The PDK used here is ASAP7 with modified .lib files: the timing, capacitance and power values were changed, while the .lef, .gds and wire RC files are unchanged. All results below are for the modified .lib, and differ from what the original PDK gives.

$ cat src/rtl/multi_cycle_ctrl.sv
// multi_cycle_ctrl -- control FSM for a five-instruction-class multi-cycle MIPS
// datapath (R-type add/sub/and/or/slt, addi, lw, sw, beq).
//
// Ports:
//   clk, rst              rising-edge clock, synchronous active-high reset
//   opCode, funct         instruction fields, valid from DECODE onward
//   memReady              memory completes the current access this cycle
//   PCWrite..ALUOp        datapath control strobes/selects, decoded from state
//   state                 current state code
//   instrCount            retired-instruction counter (wraps)
//   illegalOp             one-cycle pulse when DECODE rejects the instruction
module multi_cycle_ctrl (
    input  logic        clk,
    input  logic        rst,
    input  logic [5:0]  opCode,
    input  logic [5:0]  funct,
    input  logic        memReady,
    output logic        PCWrite,
    output logic        PCWriteCond,
    output logic        PCSource,
    output logic        IorD,
    output logic        MemReadEn,
    output logic        MemWriteEn,
    output logic        IRWrite,
    output logic        RegDst,
    output logic        MemtoReg,
    output logic        RegWriteEn,
    output logic        ALUSrcA,
    output logic [1:0]  ALUSrcB,
    output logic [2:0]  ALUOp,
    output logic [3:0]  state,
    output logic [31:0] instrCount,
    output logic        illegalOp
);

    localparam logic [3:0] S_FETCH  = 4'd0;
    localparam logic [3:0] S_DECODE = 4'd1;
    localparam logic [3:0] S_MEMADR = 4'd2;
    localparam logic [3:0] S_MEMRD  = 4'd3;
    localparam logic [3:0] S_MEMWB  = 4'd4;
    localparam logic [3:0] S_MEMWR  = 4'd5;
    localparam logic [3:0] S_EXEC   = 4'd6;
    localparam logic [3:0] S_ALUWB  = 4'd7;
    localparam logic [3:0] S_ADDIEX = 4'd8;
    localparam logic [3:0] S_ADDIWB = 4'd9;
    localparam logic [3:0] S_BRANCH = 4'd10;

    localparam logic [5:0] OP_RTYPE = 6'h00;
    localparam logic [5:0] OP_ADDI  = 6'h08;
    localparam logic [5:0] OP_LW    = 6'h23;
    localparam logic [5:0] OP_SW    = 6'h2B;
    localparam logic [5:0] OP_BEQ   = 6'h04;

    logic [3:0]  state_q, state_d;
    logic [31:0] instr_count_q, instr_count_d;
    logic        rtype_ok;
    logic [2:0]  funct_alu_op;
    logic        retire;

    // funct -> ALU operation; rtype_ok flags the supported subset
    always_comb begin
        rtype_ok     = 1'b1;
        funct_alu_op = 3'b000;
        case (funct)
            6'h20:   funct_alu_op = 3'b000;
            6'h22:   funct_alu_op = 3'b001;
            6'h24:   funct_alu_op = 3'b010;
            6'h25:   funct_alu_op = 3'b011;
            6'h2A:   funct_alu_op = 3'b100;
            default: rtype_ok     = 1'b0;
        endcase
    end

    // State and counter registers
    always_ff @(posedge clk) begin
        if (rst) begin
            state_q       <= S_FETCH;
            instr_count_q <= 32'd0;
        end else begin
            state_q       <= state_d;
            instr_count_q <= instr_count_d;
        end
    end

    // Next state and retirement
    always_comb begin
        state_d = S_FETCH;
        retire  = 1'b0;
        case (state_q)
            S_FETCH:  state_d = memReady ? S_DECODE : S_FETCH;
            S_DECODE: begin
                if (opCode == OP_LW || opCode == OP_SW)     state_d = S_MEMADR;
                else if (opCode == OP_RTYPE && rtype_ok)    state_d = S_EXEC;
                else if (opCode == OP_ADDI)                 state_d = S_ADDIEX;
                else if (opCode == OP_BEQ)                  state_d = S_BRANCH;
                else                                        state_d = S_FETCH;
            end
            S_MEMADR: begin
                if (opCode == OP_LW)      state_d = S_MEMRD;
                else if (opCode == OP_SW) state_d = S_MEMWR;
                else                      state_d = S_FETCH;
            end
            S_MEMRD:  state_d = memReady ? S_MEMWB : S_MEMRD;
            S_MEMWR: begin
                state_d = memReady ? S_FETCH : S_MEMWR;
                retire  = memReady;
            end
            S_EXEC:   state_d = S_ALUWB;
            S_ADDIEX: state_d = S_ADDIWB;
            S_MEMWB, S_ALUWB, S_ADDIWB, S_BRANCH: begin
                state_d = S_FETCH;
                retire  = 1'b1;
            end
            default:  state_d = S_FETCH;
        endcase
        instr_count_d = retire ? instr_count_q + 32'd1 : instr_count_q;
    end

    // Control outputs; everything is forced low while reset is held
    always_comb begin
        PCWrite     = 1'b0;
        PCWriteCond = 1'b0;
        PCSource    = 1'b0;
        IorD        = 1'b0;
        MemReadEn   = 1'b0;
        MemWriteEn  = 1'b0;
        IRWrite     = 1'b0;
        RegDst      = 1'b0;
        MemtoReg    = 1'b0;
        RegWriteEn  = 1'b0;
        ALUSrcA     = 1'b0;
        ALUSrcB     = 2'b00;
        ALUOp       = 3'b000;
        illegalOp   = 1'b0;
        if (!rst) begin
            case (state_q)
                S_FETCH: begin
                    MemReadEn = 1'b1;
                    ALUSrcB   = 2'b01;
                    IRWrite   = memReady;
                    PCWrite   = memReady;
                end
                S_DECODE: begin
                    ALUSrcB   = 2'b11;
                    // DECODE falls back to FETCH exactly when the instruction is unsupported
                    illegalOp = (state_d == S_FETCH);
                end
                S_MEMADR, S_ADDIEX: begin
                    ALUSrcA = 1'b1;
                    ALUSrcB = 2'b10;
                end
                S_MEMRD: begin
                    IorD      = 1'b1;
                    MemReadEn = 1'b1;
                end
                S_MEMWR: begin
                    IorD       = 1'b1;
                    MemWriteEn = 1'b1;
                end
                S_MEMWB: begin
                    MemtoReg   = 1'b1;
                    RegWriteEn = 1'b1;
                end
                S_EXEC: begin
                    ALUSrcA = 1'b1;
                    ALUOp   = funct_alu_op;
                end
                S_ALUWB: begin
                    RegDst     = 1'b1;
                    RegWriteEn = 1'b1;
                    ALUOp      = funct_alu_op;
                end
                S_ADDIWB: RegWriteEn = 1'b1;
                S_BRANCH: begin
                    ALUSrcA     = 1'b1;
                    ALUOp       = 3'b001;
                    PCWriteCond = 1'b1;
                    PCSource    = 1'b1;
                end
                default: ;
            endcase
        end
    end

    assign state      = state_q;
    assign instrCount = instr_count_q;

endmodule

$ cat config.mk
export PLATFORM = asap7
export DESIGN_NAME = multi_cycle_ctrl
export DESIGN_NICKNAME = d
export VERILOG_FILES = /design/src/rtl/multi_cycle_ctrl.sv
export SDC_FILE = /design/constraint.sdc
export NUM_CORES = 1
export LEC_CHECK = 0
export ABC_AREA = 0
export BUFFER_PORTS_ARGS = -buffer_cell BUFx2_ASAP7_75t_R
export CAP_MARGIN = 20
export CORE_MARGIN = 2
export CORE_UTILIZATION = 45
export CORNER = WC
export CTS_CLUSTER_SIZE = 8
export DETAILED_ROUTE_END_ITERATION = 10
export PLACE_DENSITY_LB_ADDON = 0.1
export SETUP_SLACK_MARGIN = 10.0
export SYNTH_ARGS = -nofsm -noshare
export SYNTH_HDL_FRONTEND = slang
export SYNTH_SLANG_ARGS = --single-unit
export TNS_END_PERCENT = 30
export WC_NLDM_LIB_FILES = /design/modified/asap7sc7p5t_AO_RVT_SS_nldm_211120.lib /design/modified/asap7sc7p5t_INVBUF_RVT_SS_nldm_220122.lib /design/modified/asap7sc7p5t_OA_RVT_SS_nldm_211120.lib /design/modified/asap7sc7p5t_SIMPLE_RVT_SS_nldm_211120.lib /design/modified/asap7sc7p5t_SEQ_RVT_SS_nldm_220123.lib
$ cat constraint.sdc
# times in ps, capacitances in fF
create_clock -name clk -period 547 [get_ports clk]
set_input_delay 109.4 -clock clk [delete_from_list [all_inputs] [get_ports clk]]
set_output_delay 109.4 -clock clk [all_outputs]
set_load 0.5 [all_outputs]
$ cat asap7_excerpts/config.mk
# From asap7/config.mk (excerpt)
# A value set with ?= is a default, which the design's own settings replace.
export DONT_USE_CELLS          = *x1p*_ASAP7* *xp*_ASAP7*
export DONT_USE_CELLS          += SDF* ICG*
export IO_PLACER_H             ?= M4
export IO_PLACER_V             ?= M5
export PLACE_DENSITY ?= 0.60
export MIN_ROUTING_LAYER       ?= M2
export MIN_CLK_ROUTING_LAYER   ?= M4
export MAX_ROUTING_LAYER       ?= M7
$ cat asap7_excerpts/tech.lef
# From asap7/lef/asap7_tech_1x_201209.lef (excerpt)
LAYER M2
  TYPE ROUTING ;
  DIRECTION HORIZONTAL ;
  WIDTH 0.018 ;
  PITCH 0.045 0.036 ;
END M2
LAYER M3
  TYPE ROUTING ;
  DIRECTION VERTICAL ;
  PITCH 0.036 ;
  WIDTH 0.018 ;
END M3
LAYER M4
  TYPE ROUTING ;
  DIRECTION HORIZONTAL ;
  PITCH 0.048 ;
  WIDTH 0.024 ;
END M4
LAYER M5
  TYPE ROUTING ;
  DIRECTION VERTICAL ;
  PITCH 0.048 ;
  WIDTH 0.024 ;
END M5
LAYER M6
  TYPE ROUTING ;
  DIRECTION HORIZONTAL ;
  PITCH 0.064 ;
  WIDTH 0.032 ;
END M6
LAYER M7
  TYPE ROUTING ;
  DIRECTION VERTICAL ;
  PITCH 0.064 ;
  WIDTH 0.032 ;
  TYPE ROUTING ;
  DIRECTION VERTICAL ;
END M7
# From asap7/lef/asap7sc7p5t_28_R_1x_220121a.lef (excerpt)
SITE asap7sc7p5t
  CLASS CORE ;
  SIZE 0.054 BY 0.270 ;
END asap7sc7p5t
$ cat asap7_excerpts/setRC.tcl
# From asap7/setRC.tcl (excerpt)
# Resistance in kohm and capacitance in fF, per um of wire. Final timing uses extracted values instead.
set_layer_rc -layer M2 -resistance 4.62311E-02 -capacitance 1.84542E-01
set_layer_rc -layer M3 -resistance 3.63251E-02 -capacitance 1.53955E-01
set_layer_rc -layer M4 -resistance 2.03083E-02 -capacitance 1.89434E-01
set_layer_rc -layer M5 -resistance 1.93005E-02 -capacitance 1.71593E-01
set_layer_rc -layer M6 -resistance 1.18619E-02 -capacitance 1.76146E-01
set_layer_rc -layer M7 -resistance 1.25311E-02 -capacitance 1.47030E-01
set_wire_rc -signal -resistance 3.23151E-02 -capacitance 1.73323E-01
set_wire_rc -clock -resistance 5.13971E-02 -capacitance 1.44549E-01
$ cat asap7_excerpts/modified/cells.lib
/* Modified .lib (not the original ASAP7 values) */
/* An excerpt, not the whole library; the values are the modified ones that the flow read. It holds,
   for a selection of cell families, the type with the most instances after synthesis. It also
   covers part of the worst setup path after synthesis. Delay tables are given for some arcs of that
   path, cut to the rows and columns near its slews and loads. Where several tables fit an arc's
   edges, the slowest sets its delay; tables that set no delay on this path are left out. The other
   tables are samples, cut to their first index points. Units and nominal conditions, the same in
   each file, are given once. Other cells, attributes and tables are omitted. */
/* /design/modified/asap7sc7p5t_AO_RVT_SS_nldm_211120.lib (modified) */
library (asap7sc7p5t_AO_RVT_SS_nldm_211120) {
  delay_model : table_lookup;
  capacitive_load_unit (1,ff);
  leakage_power_unit : "1pW";
  time_unit : "1ps";
  voltage_unit : "1V";
  input_threshold_pct_fall : 50;
  input_threshold_pct_rise : 50;
  nom_voltage : 0.63;
  output_threshold_pct_fall : 50;
  output_threshold_pct_rise : 50;
  slew_lower_threshold_pct_fall : 10;
  slew_lower_threshold_pct_rise : 10;
  slew_upper_threshold_pct_fall : 90;
  slew_upper_threshold_pct_rise : 90;
  lu_table_template (delay_template_7x7_x1) {
    variable_1 : input_net_transition;
    variable_2 : total_output_net_capacitance;
  }
  cell (AO21x1_ASAP7_75t_R) {
    area : 0.08748;
    leakage_power () {
      value : 1723.22;
    }
    pin (Y) {
      direction : output;
      function : "(A1 * A2) + (B)";
      timing () {
        related_pin : "A1";
        timing_sense : positive_unate;
        timing_type : combinational;
        cell_rise (delay_template_7x7_x1) {
          index_1 ("5, 10, 20");
          index_2 ("0.72, 1.44, 2.88");
          values ( \
            "16.926, 20.5277, 27.1635", \
            "17.7921, 21.396, 28.0308", \
            "19.4674, 23.0477, 29.6848" \
          );
        }
      }
    }
    pin (A1) {
      direction : input;
      capacitance : 0.45791;
    }
    pin (A2) {
      direction : input;
      capacitance : 0.470144;
    }
    pin (B) {
      direction : input;
      capacitance : 0.470935;
    }
  }
}
/* /design/modified/asap7sc7p5t_INVBUF_RVT_SS_nldm_220122.lib (modified) */
library (asap7sc7p5t_INVBUF_RVT_SS_nldm_211120) {
  lu_table_template (delay_template_7x7_x1) {
    variable_1 : input_net_transition;
    variable_2 : total_output_net_capacitance;
  }
  power_lut_template (power_template_7x7_x1) {
    variable_1 : input_transition_time;
    variable_2 : total_output_net_capacitance;
  }
  cell (BUFx2_ASAP7_75t_R) {
    area : 0.0729;
    leakage_power () {
      value : 1791.61;
    }
    pin (Y) {
      direction : output;
      function : "A";
    }
    pin (A) {
      direction : input;
      capacitance : 0.55715;
    }
  }
  cell (BUFx6f_ASAP7_75t_R) {
    area : 0.1458;
    pin (Y) {
      direction : output;
      function : "A";
      timing () {
        related_pin : "A";
        timing_sense : positive_unate;
        timing_type : combinational;
        cell_fall (delay_template_7x7_x1) {
          index_1 ("20, 40, 80");
          index_2 ("2.88, 5.76, 11.52");
          values ( \
            "33.7056, 37.6652, 44.2706", \
            "41.7559, 45.7426, 52.3133", \
            "53.6102, 57.8966, 64.8594" \
          );
        }
      }
    }
    pin (A) {
      direction : input;
      capacitance : 1.23116;
    }
  }
  cell (INVx1_ASAP7_75t_R) {
    area : 0.04374;
    leakage_power () {
      value : 601.084;
    }
    pin (Y) {
      direction : output;
      function : "!A";
      timing () {
        related_pin : "A";
        timing_sense : negative_unate;
        timing_type : combinational;
        cell_rise (delay_template_7x7_x1) {
          index_1 ("5, 10, 20");
          index_2 ("0.72, 1.44");
          values ( \
            "8.34627, 12.2836", \
            "9.83262, 13.7971", \
            "12.7764, 16.8242" \
          );
        }
      }
      internal_power () {
        related_pin : "A";
        rise_power (power_template_7x7_x1) {
          index_1 ("5, 10, 20");
          index_2 ("0.72, 1.44");
          values ( \
            "0.178334, 0.181087", \
            "0.173236, 0.17716", \
            "0.167395, 0.170108" \
          );
        }
      }
    }
    pin (A) {
      direction : input;
      capacitance : 0.648218;
    }
  }
}
/* /design/modified/asap7sc7p5t_OA_RVT_SS_nldm_211120.lib (modified) */
library (asap7sc7p5t_OA_RVT_SS_nldm_211120) {
  lu_table_template (delay_template_7x7_x1) {
    variable_1 : input_net_transition;
    variable_2 : total_output_net_capacitance;
  }
  cell (OAI21x1_ASAP7_75t_R) {
    area : 0.11664;
    leakage_power () {
      value : 1202.8;
    }
    pin (Y) {
      direction : output;
      function : "(!A1 * !A2) + (!B)";
      timing () {
        related_pin : "A1";
        timing_sense : negative_unate;
        timing_type : combinational;
        cell_rise (delay_template_7x7_x1) {
          index_1 ("5, 10, 20");
          index_2 ("0.72, 1.44");
          values ( \
            "11.9386, 15.6328", \
            "13.0531, 16.7298", \
            "15.4432, 19.1291" \
          );
        }
      }
    }
    pin (A1) {
      direction : input;
      capacitance : 1.01796;
    }
    pin (A2) {
      direction : input;
      capacitance : 0.865623;
    }
    pin (B) {
      direction : input;
      capacitance : 1.15588;
    }
  }
}
/* /design/modified/asap7sc7p5t_SIMPLE_RVT_SS_nldm_211120.lib (modified) */
library (asap7sc7p5t_SIMPLE_RVT_SS_nldm_211120) {
  lu_table_template (delay_template_7x7_x1) {
    variable_1 : input_net_transition;
    variable_2 : total_output_net_capacitance;
  }
  power_lut_template (power_template_7x7_x1) {
    variable_1 : input_transition_time;
    variable_2 : total_output_net_capacitance;
  }
  cell (AND2x4_ASAP7_75t_R) {
    area : 0.1458;
    pin (Y) {
      direction : output;
      function : "(A * B)";
      timing () {
        related_pin : "B";
        timing_sense : positive_unate;
        timing_type : combinational;
        cell_rise (delay_template_7x7_x1) {
          index_1 ("20, 40");
          index_2 ("2.88, 5.76, 11.52");
          values ( \
            "39.3175, 46.2661, 58.6286", \
            "46.9569, 53.892, 66.242" \
          );
        }
      }
    }
    pin (A) {
      direction : input;
      capacitance : 0.848004;
    }
    pin (B) {
      direction : input;
      capacitance : 0.814237;
    }
  }
  cell (AND3x1_ASAP7_75t_R) {
    area : 0.08748;
    leakage_power () {
      value : 1462.57;
    }
    pin (Y) {
      direction : output;
      function : "(A * B * C)";
    }
    pin (A) {
      direction : input;
      capacitance : 0.488315;
    }
    pin (B) {
      direction : input;
      capacitance : 0.454908;
    }
    pin (C) {
      direction : input;
      capacitance : 0.454205;
    }
  }
  cell (NAND2x1_ASAP7_75t_R) {
    area : 0.08748;
    leakage_power () {
      value : 642.537;
    }
    pin (Y) {
      direction : output;
      function : "(!A) + (!B)";
      timing () {
        related_pin : "A";
        timing_sense : negative_unate;
        timing_type : combinational;
        cell_rise (delay_template_7x7_x1) {
          index_1 ("5, 10");
          index_2 ("0.72, 1.44, 2.88");
          values ( \
            "9.96349, 13.1228, 19.3082", \
            "11.0579, 14.2443, 20.4554" \
          );
        }
      }
    }
    pin (A) {
      direction : input;
      capacitance : 0.767666;
    }
    pin (B) {
      direction : input;
      capacitance : 0.767289;
    }
  }
  cell (NOR2x1_ASAP7_75t_R) {
    area : 0.08748;
    leakage_power () {
      value : 1474.26;
    }
    pin (Y) {
      direction : output;
      function : "(!A * !B)";
      timing () {
        related_pin : "A";
        timing_sense : negative_unate;
        timing_type : combinational;
        cell_rise (delay_template_7x7_x1) {
          index_1 ("5, 10, 20");
          index_2 ("0.72, 1.44");
          values ( \
            "9.4824, 12.6445", \
            "10.5922, 13.7778", \
            "12.5135, 15.7228" \
          );
        }
      }
    }
    pin (A) {
      direction : input;
      capacitance : 0.940205;
    }
    pin (B) {
      direction : input;
      capacitance : 0.955654;
    }
  }
  cell (OR3x1_ASAP7_75t_R) {
    area : 0.08748;
    leakage_power () {
      value : 913.322;
    }
    pin (Y) {
      direction : output;
      function : "(A) + (B) + (C)";
      timing () {
        related_pin : "C";
        timing_sense : positive_unate;
        timing_type : combinational;
        cell_fall (delay_template_7x7_x1) {
          index_1 ("5, 10, 20");
          index_2 ("0.72, 1.44, 2.88");
          values ( \
            "52.1917, 58.8759, 69.8045", \
            "53.5827, 60.2734, 71.2221", \
            "56.0107, 62.6911, 73.6154" \
          );
        }
      }
      internal_power () {
        related_pin : "C";
        rise_power (power_template_7x7_x1) {
          index_1 ("5, 10, 20");
          index_2 ("0.72, 1.44");
          values ( \
            "0.129934, 0.134595", \
            "0.127337, 0.131999", \
            "0.120968, 0.124892" \
          );
        }
      }
    }
    pin (A) {
      direction : input;
      capacitance : 0.554671;
    }
    pin (B) {
      direction : input;
      capacitance : 0.516012;
    }
    pin (C) {
      direction : input;
      capacitance : 0.516538;
    }
  }
  cell (XNOR2x1_ASAP7_75t_R) {
    area : 0.17496;
    pin (Y) {
      direction : output;
      function : "(A * B) + (!A * !B)";
      timing () {
        related_pin : "B";
        timing_sense : negative_unate;
        timing_type : combinational;
        when : "!A";
        cell_rise (delay_template_7x7_x1) {
          index_1 ("10, 20, 40");
          index_2 ("0.72, 1.44");
          values ( \
            "13.4944, 17.4624", \
            "15.6355, 19.6037", \
            "19.0521, 23.6261" \
          );
        }
      }
    }
    pin (A) {
      direction : input;
      capacitance : 1.51848;
    }
    pin (B) {
      direction : input;
      capacitance : 1.52809;
    }
  }
  cell (XNOR2x2_ASAP7_75t_R) {
    area : 0.16038;
    leakage_power () {
      value : 3247.16;
    }
    pin (Y) {
      direction : output;
      function : "(A * B) + (!A * !B)";
    }
    pin (A) {
      direction : input;
      capacitance : 0.983388;
    }
    pin (B) {
      direction : input;
      capacitance : 0.936082;
    }
  }
}
/* /design/modified/asap7sc7p5t_SEQ_RVT_SS_nldm_220123.lib (modified) */
library (asap7sc7p5t_SEQ_RVT_SS_nldm_220123) {
  lu_table_template (delay_template_7x7) {
    variable_1 : input_net_transition;
    variable_2 : total_output_net_capacitance;
  }
  power_lut_template (passive_power_template_7x1) {
    variable_1 : input_transition_time;
  }
  cell (DFFHQNx1_ASAP7_75t_R) {
    area : 0.2916;
    leakage_power () {
      value : 1920.43;
    }
    pin (QN) {
      direction : output;
      function : "IQN";
      timing () {
        related_pin : "CLK";
        timing_sense : non_unate;
        timing_type : rising_edge;
        cell_fall (delay_template_7x7) {
          index_1 ("5, 10");
          index_2 ("1.44, 2.88, 5.76");
          values ( \
            "62.5737, 73.1668, 88.5889", \
            "64.0387, 74.6424, 90.0688" \
          );
        }
      }
    }
    pin (CLK) {
      direction : input;
      capacitance : 0.500235;
      internal_power () {
        when : "(!D * !QN)";
        fall_power (passive_power_template_7x1) {
          index_1 ("5, 10, 20");
          values ( \
            "0.469354, 0.467167, 0.462906" \
          );
        }
      }
    }
    pin (D) {
      direction : input;
      capacitance : 0.587693;
    }
    ff (IQN,IQNN) {
      clocked_on : "CLK";
      next_state : "!D";
    }
  }
}
(results with the modified .lib)
# The excerpt's cells in the synthesized netlist
# synth_cell_usage
cell	count	total_area_um2
INVx1	53	2.318
DFFHQNx1	36	10.498
OR3x1	33	2.887
AND3x1	14	1.225
XNOR2x2	13	2.085
BUFx2	12	0.875
OAI21x1	11	1.283
NAND2x1	11	0.962
NOR2x1	6	0.525
XNOR2x1	4	0.700
AO21x1	4	0.350
AND2x4	3	0.437
BUFx6f	2	0.292
types not in the excerpt (17)	84	8.748
total	286	33.184

# Cell delays on the worst setup path before layout
# No wires, ideal clock.
# synth_path_start
path_type	reg-to-reg
launch_clk_at_ps	0.0
# synth_path_arcs
cell	pins	edge_in_out	in_slew_ps	load_cap_fF	arc_delay_ps	out_arrival_ps
DFFHQNx1	CLK to QN	rise to fall	0.0	3.35	74.2	74.2
OR4x2	B to Y	fall to fall	48.0	2.53	98.3	172.4
OR2x2	A to Y	fall to fall	41.3	2.29	57.6	230.0
BUFx6f	A to Y	fall to fall	26.7	5.58	40.1	270.2
OR3x1	C to Y	fall to fall	19.8	2.08	67.5	337.7
OR4x1	D to Y	fall to fall	39.6	1.53	84.4	422.1
XNOR2x1	B to Y	fall to rise	37.8	0.81	19.3	441.3
AND2x4	B to Y	rise to rise	23.8	0.59	35.3	476.6
# synth_path_end
arrival_ps	476.6
required_ps	524.0
setup_slack_ps	47.4

(results with the modified .lib)
==> impl_metrics.env <==
export IMPL_status="finished, violations left"
export IMPL_violations="setup timing"
export IMPL_synth_top_cell_area_share_pct=31.6
export IMPL_grt_pass1_wl_um=1160
export IMPL_antennaDiodeCount=0
export IMPL_drc=0
export IMPL_p_leak_nw=522
export IMPL_htree_levels=2
export IMPL_cts_buffers=5
export IMPL_power_uw=115
export IMPL_timing_final_crit_share_pct=108
export IMPL_ctsHoldBuffers=0
export IMPL_hpwl_um=573
export IMPL_io_pin_count=68
export IMPL_routed_wl_um=715
export IMPL_design_area_um2=40.8
export IMPL_slew_viol_final=0
export IMPL_grt_pass1_vias=2452
export IMPL_cts_tree="done"
export IMPL_coreArea_um2=71.4
export IMPL_num_fill_cells=471
export IMPL_drive_above_1_share_pct=45.7
export IMPL_slew_headroom_pct=58.7
export IMPL_fmax_mhz=1690
export IMPL_syn_to_final_growth_pct=22.8
export IMPL_ys_ff_latch=36
export IMPL_num_vias=2625
export IMPL_dp_cells=414
export IMPL_critical_path_endpoint_type="output port"
export IMPL_async_flop_share_pct=0
export IMPL_min_delay_path_class="in2reg"
export IMPL_start_util_pct=46.5
export IMPL_cts_sinks=36
export IMPL_gr_total_overflow=0
export IMPL_ys_flop_type="DFFHQNx1"
export IMPL_fin_nets=378
export IMPL_syn_nets=301
export IMPL_fp_dieArea_um2=158
export IMPL_seq_area_frac_synth_pct=31.6
export IMPL_synthTopCellsByCount="INVx1 (53), DFFHQNx1 (36), OR3x1 (33)"
export IMPL_utilization_pct=57.1
export IMPL_synth_area_leaders="DFFHQNx1 (32%), OR3x1 (8.7%), INVx1 (7.0%)"
export IMPL_cts_buffer_depth=2
export IMPL_synth_area_um2=33.2
export IMPL_insertion_delay_ps=96
export IMPL_hold_viol=0
export IMPL_yosysTopAreaCell="DFFHQNx1"
export IMPL_placed_area_um2=39.6
export IMPL_crit_arrival_ps=483
export IMPL_peakVddDrop_v=0.000940
export IMPL_critPathKind="reg2out"
export IMPL_setup_viol=4
export IMPL_worstPathRequired_ps=438
export IMPL_port_buffers=67
export IMPL_layout_setup_ws_ps=-45.1
export IMPL_yosysWarnings=1
export IMPL_power_density_mw_per_mm2=2810
export IMPL_die_h_um=12.6
export IMPL_gp_congestion=0.547
export IMPL_syn_area_per_cell_um2=0.116
export IMPL_cts_root_buffer="BUFx2"
export IMPL_rsz0062_at_grt="true"
export IMPL_tightest_slew_ps=132
export IMPL_start_kind="flop"
export IMPL_critPathMaxFanout=4
export IMPL_whs_ps=34.6
export IMPL_fin_cells=425
export IMPL_grt_usage_pct=5.44
export IMPL_ys_types=30
export IMPL_drt_pass1_iterations=4
export IMPL_core_rowCount=31
export IMPL_synth_cells=286
export IMPL_period_needed_ps=592
export IMPL_fp_dieW_um=12.6
export IMPL_drt_iter0_markers=96
export IMPL_grt_max_degree=22
export IMPL_cap_violations=0
export IMPL_synth_most_common_cell="INVx1"
export IMPL_path_clk_slew_ps=65
export IMPL_via_per_inst=6.18
export IMPL_wl_per_cell_um=1.68
export IMPL_finalClockSkew_ps=10.1
export IMPL_ant_nets=0
report_power, final:
| group | internal, mW | switching (mW) | leakage (nW) |
|---|---|---|---|
| logic | 0.00593 | 0.00455 | 458 |
| clock network | 0.0190 | 0.0210 | 8.06 |
| registers | 0.0635 | 0.000161 | 55.4 |
| total | 0.0884 | 0.0257 | 522 |
metrics by stage:
step | setup TNS, ps | setup slack (ps)
floorplan | 0 | 47.4
global placement | 0 | 3.47
detailed placement | 0 | 2.09
CTS | -94.5 | -45.6
global route | -159 | -63.9
finish | -60.4 | -45.1
kinds of logic (layout without fill, tap and decap cells):
kind of cell | count (synthesis) | after routing | share of synthesized area, %
AO/OA/AOI/OAI | 31 | 31 | 10.5
XOR/XNOR | 18 | 18 | 8.88
buffers and inverters | 71 | 148 | 11.5
flip-flops | 36 | 36 | 31.6
AND/OR/NAND/NOR | 130 | 130 | 37.6
cell type report:
type | instances | area [um^2] | area share [%]
Multi-Input combinational cell | 179 | 18.9 | 46.5
Tap cell | 62 | 1.81 | 4.43
Timing Repair Buffer | 87 | 6.52 | 16.0
Inverter | 54 | 2.39 | 5.87
Clock buffer | 7 | 0.598 | 1.47
Sequential cell | 36 | 10.5 | 25.8
timing repair:
action / CTS / global route
setup endpoints to repair: 4 / 10
pin swaps: 4 / 6
hold endpoints to repair: 0 / 0
gates cloned: 0 / 0
setup buffers: 2 / 2
resized for setup: 7 / 2
path summary, 6_finish.rpt:
check / cells past startpoint / start / end / slack, ps
hold reg to reg: 1 / instrCount[8] / instrCount[8] / 68
hold / removal: 2 / rst / instrCount[8] / 35
setup / recovery: 7 / state[2] / illegalOp / -45
setup reg to reg: 7 / state[1] / instrCount[19] / 20
cell usage in the layout (no fill, tap or decap), types with 3 or more instances in the layout:
cell type  netlist  final
AND2x2          13     13
AND2x4           3      3
AND3x1          14     14
AND3x2           8      8
AND4x1           5      5
AND5x1           3      3
AO21x1           4      4
AOI21x1          3      3
BUFx2           12     84
BUFx3            3      7
DFFHQNx1        36     35
INVx1           53     52
NAND2x1         11     10
NOR2x1           6      6
OA211x2          6      6
OA21x2           6      6
OAI21x1         11     11
OR2x2            7      7
OR3x1           33     33
OR4x1           11     11
OR4x2            8      8
OR5x1            5      5
XNOR2x1          4      4
XNOR2x2         13     13
worst max-delay path, cell delays in order (launching register included):
cell      delay (ps)
DFFHQNx1          79
INVx2             20
OR4x1             64
OR4x1             81
OA21x2            35
OA211x2           43
AND4x1            34
BUFx3             33
flip-flops by register name, indices dropped and copies added (netlist names):
signal / flops
instrCount: 32
state: 4
layer usage:
layer | global-route usage [%] | wire length [um]
M2 | 11.0 | 268
M3 | 10.3 | 331
M4 | 3.51 | 89
M5 | 1.76 | 26
M6 | 0 | 0
M7 | 0 | 0
Note: power is estimated with default switching activity, not from simulation.
